<file path="config.mk">
export PLATFORM = ihp-sg13g2
export DESIGN_NAME = code_frame_tx
export DESIGN_NICKNAME = d
export VERILOG_FILES = /design/src/rtl/code_frame_pkg.sv /design/src/rtl/code_frame_tx_parity_gen.sv /design/src/rtl/code_frame_tx.sv
export SDC_FILE = /design/constraint.sdc
export NUM_CORES = 1
export LEC_CHECK = 0
export ABC_AREA = 0
export BUFFER_PORTS_ARGS = -buffer_cell sg13g2_buf_1
export CORE_UTILIZATION = 54
export DETAILED_ROUTE_END_ITERATION = 8
export GPL_TIMING_DRIVEN = 0
export HOLD_SLACK_MARGIN = 0.06
export PLACE_DENSITY_LB_ADDON = 0.2
export SLEW_MARGIN = 40
export SYNTH_ARGS = -nofsm -noshare
export SYNTH_HDL_FRONTEND = slang
export SYNTH_HIERARCHICAL = 1
export SYNTH_SLANG_ARGS = --single-unit
</file>
<file path="constraint.sdc">
create_clock -name clk -period 1 [get_ports clk]
set_input_delay 0.25 -clock clk [delete_from_list [all_inputs] [get_ports clk]]
set_output_delay 0.25 -clock clk [all_outputs]
set_load 0.02 [all_outputs]
</file>
<file path="src/rtl/code_frame_pkg.sv">
// Shared constants and state encoding for the code_frame_tx transmitter.
package code_frame_pkg;

  localparam int CODE_W = 5;
  localparam logic [CODE_W-1:0] CODE_MAX   = 5'd19;
  localparam logic [CODE_W-1:0] BLANK_CODE = 5'b00000;

  typedef enum logic [1:0] {
    IDLE = 2'd0,
    HOLD = 2'd1,
    GAP  = 2'd2
  } state_t;

endpackage

</file>
<file path="src/rtl/code_frame_tx_parity_gen.sv">
// Combinational parity generator for a 5-bit code: even (XOR) or odd (XNOR).
module parity_gen
  import code_frame_pkg::*;
#(
  parameter bit ODD_PARITY = 1'b0
) (
  input  logic [CODE_W-1:0] data,
  output logic              parity
);

  assign parity = (^data) ^ ODD_PARITY;

endmodule

</file>
<file path="src/rtl/code_frame_tx.sv">
// 5-bit code + parity frame transmitter: HOLD_CYCLES of code, GAP_CYCLES of blank.
// Optional macro FAULT_INJ_EN adds inj_fault to invert parity of a chosen frame.
module code_frame_tx
  import code_frame_pkg::*;
#(
  parameter int unsigned HOLD_CYCLES = 4,
  parameter int unsigned GAP_CYCLES  = 2,
  parameter bit          ODD_PARITY  = 1'b0,
  parameter int unsigned CNT_W       = 8
) (
  input  logic              clk,
  input  logic              rst,
  input  logic              in_valid,
  output logic              in_ready,
  input  logic [CODE_W-1:0] in_code,
`ifdef FAULT_INJ_EN
  input  logic              inj_fault,
`endif
  output logic              b1,
  output logic              b2,
  output logic              b3,
  output logic              b4,
  output logic              b5,
  output logic              b_par,
  output logic              frame_active,
  output logic              reject,
  output logic [CNT_W-1:0]  sent_count
);

  localparam int HOLD_W = $clog2(HOLD_CYCLES + 1);
  localparam int GAP_W  = $clog2(GAP_CYCLES + 1);
  // Blank frames carry deliberately wrong parity so the display stays dark.
  localparam logic BLANK_PAR = ~ODD_PARITY;

  state_t              state_q, state_d;
  logic [HOLD_W-1:0]   hold_q, hold_d;
  logic [GAP_W-1:0]    gap_q, gap_d;
  logic [CODE_W-1:0]   code_q, code_d;
  logic                par_q, par_d;
  logic                active_q, active_d;
  logic                reject_q, reject_d;
  logic                ready_q, ready_d;
  logic [CNT_W-1:0]    count_q, count_d;
  logic                code_par;
  logic                flip;

  parity_gen #(.ODD_PARITY(ODD_PARITY)) u_parity (
    .data   (in_code),
    .parity (code_par)
  );

`ifdef FAULT_INJ_EN
  assign flip = inj_fault;
`else
  assign flip = 1'b0;
`endif

  // NOTE: every always_comb output gets a default first so no path leaves it unassigned (no latches).
  always_comb begin
    state_d  = state_q;
    hold_d   = hold_q;
    gap_d    = gap_q;
    code_d   = code_q;
    par_d    = par_q;
    active_d = active_q;
    reject_d = 1'b0;
    count_d  = count_q;
    unique case (state_q)
      IDLE: begin
        if (in_valid && ready_q) begin
          if (in_code <= CODE_MAX) begin
            state_d  = HOLD;
            hold_d   = '0;
            code_d   = in_code;
            par_d    = code_par ^ flip;
            active_d = 1'b1;
          end else begin
            reject_d = 1'b1;
          end
        end
      end
      HOLD: begin
        if (hold_q == HOLD_W'(HOLD_CYCLES - 1)) begin
          state_d  = GAP;
          gap_d    = '0;
          code_d   = BLANK_CODE;
          par_d    = BLANK_PAR;
          active_d = 1'b0;
          count_d  = count_q + CNT_W'(1);
        end else begin
          hold_d = hold_q + HOLD_W'(1);
        end
      end
      GAP: begin
        if (gap_q == GAP_W'(GAP_CYCLES - 1)) begin
          state_d = IDLE;
        end else begin
          gap_d = gap_q + GAP_W'(1);
        end
      end
      default: state_d = IDLE;
    endcase
    ready_d = (state_d == IDLE);
  end

  // NOTE: sequential state uses non-blocking assignments so all registers update together at the edge.
  always_ff @(posedge clk) begin
    if (rst) begin
      state_q  <= IDLE;
      hold_q   <= '0;
      gap_q    <= '0;
      code_q   <= BLANK_CODE;
      par_q    <= BLANK_PAR;
      active_q <= 1'b0;
      reject_q <= 1'b0;
      ready_q  <= 1'b1;
      count_q  <= '0;
    end else begin
      state_q  <= state_d;
      hold_q   <= hold_d;
      gap_q    <= gap_d;
      code_q   <= code_d;
      par_q    <= par_d;
      active_q <= active_d;
      reject_q <= reject_d;
      ready_q  <= ready_d;
      count_q  <= count_d;
    end
  end

  assign {b1, b2, b3, b4, b5} = code_q;
  assign b_par        = par_q;
  assign frame_active = active_q;
  assign reject       = reject_q;
  assign in_ready     = ready_q;
  assign sent_count   = count_q;

endmodule

</file>
==> impl_results.md, run 1 <==
- Slew HR: 91.0%
- Reg clk slew, reported paths: 70 ps
- Avg Cell Area, Syn: 17.4 sq um
- Clk sinks: 24
- Area Growth Syn to Fin: 26.7%
- GRT Max-Usage Layer: Metal2
- First-pass GRT wire length: 6480 um
- Antenna cell count: 0
- Fill count: 182
- Worst hold path class: in -> reg
- Largest family of logic cells by synthesized area: simple AND/OR/NAND/NOR gates
- Simple-gate share of the synthesized area: 23.7%
- Highest clock rate: 1.04 GHz
- Most common cell after layout, fill and taps aside: buf_1
- Final setup fails: 0
- DR vias: 1,011
- Worst clock skew: 9.61 ps
- Syn Inst Count: 123
- Die width: 98.0 um
- Synth Register Bits: 24
- Nets: 201
- Port bufs: 24
- Via-to-Cell Ratio: 5.29
- H-Tree Depth: 2
- Most frequent cells in the layout: buf_1, tiehi, dfrbpq_1, nor2_1, nand3_1
- Die height: 98.0 um
- Lkg Pwr: 76.5 nW
- Largest net degree at the start of global routing: 9
- Root buffer cell: buf_2
- RSZ-0062 raised after global routing: yes
- Netlist Area Pre-Place: 2140 sq um
- Routed length on Metal2: 2280 um
- P per Cell Area: 655 nW/um^2
- Fin cells: 191
- TritonCTS clock tree: built
- Register Area: 1180 sq um
- Fin. Hold Viols: 0
- Xor and xnor area share after synthesis: 8.81%
- Status: complete, no violations
- Mux share of post-synthesis cell area: 0%
- CTS Hold Buffers Added: 0
- Global routing Metal2 resource utilization: 17.3%
- Remaining global-route overflow: 0
- Crit Path Max Fanout: 8
- Peak VDD IR: 5160 uV
- Final slew viol count: 0
- Worst Setup End Kind: flip-flop
- Critical path arrival: 1040 ps
- Maximum root-to-sink buffer count: 2
- Seq/Total Area, Yosys: 54.9%
- Starting density of the core: 56.7%
- Metal3 Resource Use GR: 9.13%
- Max-fanout violation count: 0
- Placed cells: 175
- Area of the multi-input gates: 893 sq um
- N_taps: 0
- First drt pass iteration count: 4
- Wire per inst: 20.3 um
- # DRC: 0
- CP required: 1090 ps
- Final min period: 959 ps
- Compound-Gate Fraction of Synth Area: 6.95%
- Routed wl Metal3: 1450 um
- Tightest Pin Transition: 225 ps
- Worst-skew pair later-pin latency: 210 ps
- CTS Buf Count: 5
- Final Cycle Share: 95.9%
- Worst setup SP type: flip-flop
- Core area: 3770 sq um
- Cell row count: 16
- Hpwl dp: 2910 um
- Total track usage: 6.36%
- Routed Antenna Nets: 0
- First-iteration detailed-routing DRC count: 95
- Critical path type: reg -> reg
- Post-layout util: 71.9%
- Distinct cells, synth: 25
- Max cap viols: 0
- Routed wire length on Metal4: 147 um
- RePlAce Congestion: 0.488
- Warning count from the yosys run: 4
- Share of layout cells above drive strength 1: 14.7%
- Metal4 Usage GRT: 0.157%
- Final WL: 3880 um
- Die area: 9600 sq um
- Antenna violations before repair: 0
- Num ports: 25
- Vias in the first global route: 1,079
- WHS: 213 ps
[state kept, by name, indices dropped and copies added (netlist names)]
signal / count
state_q: 2
hold_q: 3
sent_count: 8
in_ready: 1
gap_q: 2
frame_active: 1
code_q: 5
b_par: 1
reject: 1
[critical path: stages, from the launching register on]
cell and delay [ps]:
dfrbpq_2 210, nand3b_1 120, buf_4 110, or2_2 160
buf_8 100, xor2_1 90, nor2_1 50
[routing by layer]
metal   up-vias  share of wire [%]
Metal1      548                  -
Metal2      435                 59
Metal3       28                 37
Metal4        0                3.8
Metal5        -                  0
[where the power goes]
group	switching [mW]	internal, mW	total, mW
clock	0.195	0.100	0.295
sequential	0.0116	1.32	1.33
combinational	0.0911	0.0568	0.148
[logic make-up (layout without fill, tap and decap cells)]
logic type,after synthesis,after routing
AOI/OAI and AO/OA,16,16
xor gates and xnor gates,13,13
buffers and inverters,12,57
DFF,24,24
other,1,24
and+or+nand+nor,57,57
[what timing repair did]
action                                 CTS  global route
setup endpoints to repair               19            16
endpoints found under the hold margin    0             0
gates resized for setup                 10            11
setup buffers                           12             1
pin swaps                                2             7
[worst paths after layout]
check / start / to / slack (ps) / cells past startpoint
worst max-delay path: hold_q[2] / sent_count[0] / 40 / 6
worst min-delay path: in_valid / reject / 210 / 3
worst max register to register: hold_q[2] / sent_count[0] / 40 / 6
worst min register to register: code_q[2] / code_q[2] / 310 / 2
[cell usage after synthesis (all sizes together)]
cell    number  share of area [%]
dfrbpq      24                 55
nor2        14                4.7
nand3       12                5.1
a21oi       11                4.7
nand2       11                3.7
xnor2       11                7.5
buf          7                4.0
inv          5                1.3
nor3         5                2.1
and4         3                2.2
o21ai        3                1.3
a22oi        2                1.0
nand2b       2               0.85
nand3b       2                1.2
nand4        2                1.0
nor2b        2               0.85
nor4         2                1.0
xor2         2                1.4
and2         1               0.42
or2          1               0.51
tiehi        1               0.34
[cell type report]
class	count	area share (%)
clock buffer	5	1.67
sequential	24	43.7
tie	24	6.42
timing repair buffer	42	12.6
buffer	5	1.74
multi-input combinational	86	32.9
inverter	5	1.00
[per-stage QoR]
step / power (mW) / setup TNS, ps / area [sq um] / setup WS (ps)
finish: 1.78 / 0 / 2710 / 41.4
global route: 1.84 / -71.1 / 2710 / -27.0
CTS: 1.77 / 0 / 2650 / 1.66
detailed placement: 1.49 / -3110 / 2520 / -273
global placement: 1.49 / -434 / 2480 / -57.9
floorplan: 1.45 / 0 / 2310 / 112
Power figures use the tool's default switching activity.
==> inputs of run 2 (changes only) <==
--- a/config.mk
+++ b/config.mk
@@ -11,6 +11,7 @@
 export DETAILED_ROUTE_END_ITERATION = 8
 export GPL_TIMING_DRIVEN = 0
 export HOLD_SLACK_MARGIN = 0.06
+export MAX_ROUTING_LAYER = Metal4
 export PLACE_DENSITY_LB_ADDON = 0.2
 export SLEW_MARGIN = 40
 export SYNTH_ARGS = -nofsm -noshare
==> impl_results.md, run 2 (synthesized netlist as in run 1, its figures left out) <==
- Nets: 201 (unchanged)
- Remaining global-route overflow: 0 (unchanged)
- Share of layout cells above drive strength 1: 14.7% (unchanged)
- Port bufs: 24 (unchanged)
- Vias in the first global route: 1,091 (was 1,079)
- Root buffer cell: buf_2 (unchanged)
- WHS: 215 ps (was 213 ps)
- Die width: 98.0 um (unchanged)
- Routed Antenna Nets: 0 (unchanged)
- Fin cells: 191 (unchanged)
- Hpwl dp: 2910 um (unchanged)
- Clk sinks: 24 (unchanged)
- Reg clk slew, reported paths: 70 ps (about the same)
- Fill count: 182 (unchanged)
- Starting density of the core: 56.7% (unchanged)
- Slew HR: 90.8% (was 91.0%)
- Most common cell after layout, fill and taps aside: buf_1 (unchanged)
- CP startpoint: hold_q[2] (unchanged)
- Area Growth Syn to Fin: 26.7% (unchanged)
- Highest clock rate: 1.04 GHz (about the same)
- Worst clock skew: 9.36 ps (was 9.61 ps)
- Maximum root-to-sink buffer count: 2 (unchanged)
- Die area: 9600 sq um (unchanged)
- Final instance area: 2710 sq um (unchanged)
- Routed length on Metal2: 2280 um (about the same)
- Final WL: 3890 um (was 3880 um)
- Hold Path Stages: 3 (unchanged)
- Final slew viol count: 0 (unchanged)
- Worst-skew pair later-pin latency: 210 ps (about the same)
- Reg2reg setup slack: 40 ps (about the same)
- CP max-delay cell: dfrbpq_2 (unchanged)
- Worst setup SP type: flip-flop (unchanged)
- FF-to-FF Start: hold_q[2] (unchanged)
- # DRC: 0 (unchanged)
- Cell count of the worst reg-to-reg path: 6 (unchanged)
- Via-to-Cell Ratio: 5.23 (was 5.29)
- Num ports: 25 (unchanged)
- First-iteration detailed-routing DRC count: 103 (was 95)
- Antenna violations before repair: 0 (unchanged)
- Largest net degree at the start of global routing: 9 (unchanged)
- Max-fanout violation count: 0 (unchanged)
- H-Tree Depth: 2 (unchanged)
- Crit-path leading delay family: simple AND/OR/NAND/NOR gates (unchanged)
- Max Used Layer: Metal4 (unchanged)
- Cell row count: 16 (unchanged)
- Final Cycle Share: 95.8% (was 95.9%)
- Max cap viols: 0 (unchanged)
- Placed cell area: 2520 sq um (unchanged)
- Die height: 98.0 um (unchanged)
- Worst Setup End Kind: flip-flop (unchanged)
- Post-layout util: 71.9% (unchanged)
- Placed cells: 175 (unchanged)
- Tightest Pin Transition: 231 ps (was 225 ps)
- TritonCTS clock tree: built (unchanged)
- P per Cell Area: 654 nW/um^2 (was 655 nW/um^2)
- First drt pass iteration count: 4 (unchanged)
- Crit Path Max Fanout: 8 (unchanged)
- Hold_sp: in_valid (unchanged)
- Largest stage delay on the critical path: 210 ps (about the same)
- Buffers plus inverters on the worst setup path: 2 (unchanged)
- Worst-path cell chain: nand3b_1 > buf_4 > or2_2 > buf_8 > xor2_1 > nor2_1 (unchanged)
- Crit. path cell count: 6 (unchanged)
- Wire per inst: 20.3 um (about the same)
- Core area: 3770 sq um (unchanged)
- Routed wire length on Metal4: 139 um (was 147 um)
- N_taps: 0 (unchanged)
- Total track usage: 8.89% (was 6.36%)
- Most frequent cells in the layout: buf_1, tiehi, dfrbpq_1, nor2_1, nand3_1 (unchanged)
- Status: complete, no violations (unchanged)
- Lkg Pwr: 76.5 nW (unchanged)
- DR vias: 998 (was 1,011)
- Final min period: 958 ps (was 959 ps)
- CTS Buf Count: 5 (unchanged)
- Worst hold path class: in -> reg (unchanged)
- RSZ-0062 raised after global routing: yes (unchanged)
- First-pass GRT wire length: 6500 um (was 6480 um)
- Peak VDD IR: 5160 uV (about the same)
- Register Area: 1180 sq um (unchanged)
- Antenna cell count: 0 (unchanged)
- Routed wl Metal3: 1460 um (was 1450 um)
- Area of the multi-input gates: 893 sq um (unchanged)
- Max FFs per register: 8 (unchanged)
- CP required: 1080 ps (was 1090 ps)
- RePlAce Congestion: 0.604 (was 0.488)
- Critical path arrival: 1040 ps (about the same)
- Fin. Hold Viols: 0 (unchanged)
- Final setup fails: 0 (unchanged)
- Critical path type: reg -> reg (unchanged)
## run 2: cell counts in the layout (fill, tap and decap cells not counted)
No cell type changed its count.
## run 2: metrics by stage
stage | total power [mW] | setup TNS, ps | worst slack (ps)
global route | 1.84 | -71.9 | -27.0
detailed placement | 1.49 | -3110 | -273
CTS | 1.77 | 0 | 1.66
global placement | 1.49 | -434 | -57.9
floorplan | 1.45 | 0 | 112
finish | 1.77 | 0 | 42.3
## run 2: tightest hold or removal path, stage by stage
cell and delay [ps]:
buf_1 70, nand3_1 40, nor3_1 40
## run 2: timing repair
item                       in CTS  in global routing
setup buffers                  12                  1
resized for setup              10                 11
setup endpoints to repair      19                 16
pin swaps                       2                  7
hold buffers                    0                  0
hold endpoints to repair        0                  0
## run 2: where the power goes
group | total, mW | internal [mW] | switching, mW
Clock | 0.292 | 0.100 | 0.192
Sequential | 1.33 | 1.32 | 0.0118
Combinational | 0.148 | 0.0568 | 0.0913
## run 2: final cells by class
type	count	share of cell area [%]
inverters	5	1.00
multi-input cells	86	32.9
flip-flops and latches	24	43.7
repair buffers	42	12.6
tie cells	24	6.42
clock buffers	5	1.67
plain buffers	5	1.74
## run 2: metal layers
metal	GRT usage, %	vias up
Metal1	-	549
Metal2	17.3	424
Metal3	9.13	25
Metal4	0.157	0
Metal5	-	-
## run 2: final timing paths
check	endpoint
setup / recovery	sent_count[0]
hold / removal	reject
setup reg to reg	sent_count[0]
hold reg to reg	code_q[2]
==> inputs of run 3 (changes only) <==
--- a/config.mk
+++ b/config.mk
@@ -6,9 +6,9 @@
 export NUM_CORES = 1
 export LEC_CHECK = 0
 export ABC_AREA = 0
-export BUFFER_PORTS_ARGS = -buffer_cell sg13g2_buf_1
-export CORE_UTILIZATION = 54
+export CORE_UTILIZATION = 55
 export DETAILED_ROUTE_END_ITERATION = 8
+export DONT_BUFFER_PORTS = 1
 export GPL_TIMING_DRIVEN = 0
 export HOLD_SLACK_MARGIN = 0.06
 export MAX_ROUTING_LAYER = Metal4
==> impl_results.md, run 3 (synthesized netlist as in run 1, its figures left out) <==
- Status: complete, no violations (unchanged)
- TritonCTS clock tree: built (unchanged)
- RePlAce Congestion: 0.612 (was 0.604)
- Slew HR: 90.2% (was 90.8%)
- Core area: 3740 sq um (was 3770 sq um)
- Critical path arrival: 1070 ps (was 1040 ps)
- Fin. Hold Viols: 0 (unchanged)
- Die width: 97.4 um (was 98.0 um)
- Placed cells: 151 (was 175)
- Cell row count: 16 (unchanged)
- Placement Setup Slack: -281 ps (was -273 ps)
- Routed Antenna Nets: 0 (unchanged)
- Fin cells: 168 (was 191)
- CP required: 1080 ps (about the same)
- Max-fanout violation count: 0 (unchanged)
- Net Sw Power: 0.283 mW (was 0.295 mW)
- Most frequent cells in the layout: tiehi, buf_1, dfrbpq_1, nor2_1, nand3_1 (was buf_1, tiehi, dfrbpq_1, nor2_1, nand3_1)
- Final worst setup slack: 12.4 ps (was 42.3 ps)
- Clk pwr share: 16.4% (was 16.5%)
- Reg clk slew, reported paths: 70 ps (about the same)
- Buffers plus inverters on the worst setup path: 3 (was 2)
- Antenna cell count: 0 (unchanged)
- Antenna violations before repair: 0 (unchanged)
- P per Cell Area: 679 nW/um^2 (was 654 nW/um^2)
- Worst setup SP type: flip-flop (unchanged)
- Wire per inst: 23.0 um (was 20.3 um)
- CTS Hold Buffers Added: 0 (unchanged)
- Final setup fails: 0 (unchanged)
- First-iteration detailed-routing DRC count: 101 (was 103)
- Clk sinks: 24 (unchanged)
- Final min period: 988 ps (was 958 ps)
- Most common cell after layout, fill and taps aside: tiehi (was buf_1)
- Peak VDD IR: 4610 uV (was 5160 uV)
- Fill count: 178 (was 182)
- Worst Setup End Kind: flip-flop (unchanged)
- Highest clock rate: 1.01 GHz (was 1.04 GHz)
- Starting density of the core: 57.2% (was 56.7%)
- Final slew viol count: 0 (unchanged)
- Largest net degree at the start of global routing: 9 (unchanged)
- Worst hold path class: in -> reg (unchanged)
- Max cap viols: 0 (unchanged)
- CP max-delay cell: dfrbpq_2 (unchanged)
- DR vias: 946 (was 998)
- Remaining global-route overflow: 0 (unchanged)
- Crit-path leading delay family: simple AND/OR/NAND/NOR gates (unchanged)
- Hpwl dp: 2880 um (was 2910 um)
- Lkg Pwr: 84.2 nW (was 76.5 nW)
- Critical path type: reg -> reg (unchanged)
- RSZ-0062 raised after global routing: yes (unchanged)
- CTS Buf Count: 5 (unchanged)
- Die area: 9480 sq um (was 9600 sq um)
- TNS Setup: 0 ps (unchanged)
- Area Growth Syn to Fin: 20.9% (was 26.7%)
- Share of layout cells above drive strength 1: 17.9% (was 14.7%)
- Sw Ratio: 16.1% (was 16.6%)
- Vias in the first global route: 935 (was 1,091)
- First-pass GRT wire length: 6160 um (was 6500 um)
- Maximum root-to-sink buffer count: 2 (unchanged)
- Sequential power share: 77.0% (was 75.2%)
- Largest stage delay on the critical path: 200 ps (was 210 ps)
- Num ports: 25 (unchanged)
- Final Cycle Share: 98.8% (was 95.8%)
- Total track usage: 8.53% (was 8.89%)
- Nets: 178 (was 201)
- Final WL: 3860 um (was 3890 um)
- Tightest Pin Transition: 247 ps (was 231 ps)
- Combinational power share: 6.6% (was 8.4%)
- Die height: 97.4 um (was 98.0 um)
- Worst clock skew: 5.64 ps (was 9.36 ps)
- Via-to-Cell Ratio: 5.63 (was 5.23)
- H-Tree Depth: 2 (unchanged)
- Int Power: 1.47 mW (was 1.48 mW)
- N_taps: 0 (unchanged)
- First drt pass iteration count: 4 (unchanged)
- Worst-skew pair later-pin latency: 200 ps (was 210 ps)
- Root buffer cell: buf_2 (unchanged)
- Worst-path cell chain: nand3b_1 > buf_4 > buf_16 > or2_2 > buf_8 > xor2_1 > nor2_1 (was nand3b_1 > buf_4 > or2_2 > buf_8 > xor2_1 > nor2_1)
- Crit Path Max Fanout: 8 (unchanged)
- Port bufs: 0 (was 24)
- Max FFs per register: 8 (unchanged)
- # DRC: 0 (unchanged)
## run 3: cell count changes in the layout (fill, tap and decap cells not counted), sizes merged
| cell | previous run | this run |
|---|---|---|
| buf | 52 | 29 |
## run 3: area by class of cell
| type | count | area [sq um] | share of cell area, % |
|---|---|---|---|
| buffer | 6 | 61.7 | 2.38 |
| clock buffer | 5 | 45.4 | 1.75 |
| inverter | 5 | 27.2 | 1.05 |
| multi-input combinational | 86 | 885 | 34.2 |
| sequential | 24 | 1190 | 46.0 |
| tie | 24 | 174 | 6.73 |
| timing repair buffer | 18 | 203 | 7.85 |
## run 3: metal layers
| metal | routed length [um] | vias to the layer above | GRT usage, % |
|---|---|---|---|
| Metal5 | 0 | - | - |
| Metal4 | 52 | 0 | 0 |
| Metal3 | 1500 | 14 | 8.94 |
| Metal2 | 2300 | 433 | 16.5 |
| Metal1 | - | 499 | - |
## run 3: path summary, 6_finish.rpt
check             from       endpoint  slack (ps)  depth (start not counted)
max          hold_q[2]  sent_count[0]          10                          7
min           in_valid         reject         150                          2
max reg2reg  hold_q[2]  sent_count[0]          10                          7
min reg2reg   gap_q[1]       gap_q[1]         320                          1
## run 3: power by group through the flow
| stage | Sequential [mW] | Combinational (mW) | Clock (mW) |
|---|---|---|---|
| finish | 1.35 | 0.117 | 0.287 |
| global route | 1.35 | 0.133 | 0.334 |
| CTS | 1.35 | 0.105 | 0.297 |
| detailed placement | 1.38 | 0.0967 | 0 |
| global placement | 1.38 | 0.0895 | 0 |
| floorplan | 1.37 | 0.0775 | 0 |
## run 3: timing repair
action                     4_1_cts  5_1_grt
resized for setup               14       10
setup buffers                    7        6
setup endpoints to repair       19       14
hold endpoints to repair         0        0
pin swaps                        2        5
## run 3: worst reg2reg max path, stage delays in order (launching register included)
cell      delay [ps]
dfrbpq_2         200
nand3b_1         100
buf_4            100
buf_16            80
or2_2            150
buf_8            100
xor2_1           100
nor2_1            50
## run 3: metrics by stage
step | util, % | hold WS (ps) | total power [mW] | area (sq um)
after floorplan | - | 287 | 1.45 | 2310
after global placement | 61.6 | 299 | 1.46 | 2310
after detailed placement | 62.6 | 310 | 1.47 | 2340
after CTS | 65.8 | 141 | 1.75 | 2470
after global routing | 69.1 | 136 | 1.82 | 2590
final | 69.1 | 146 | 1.76 | 2590
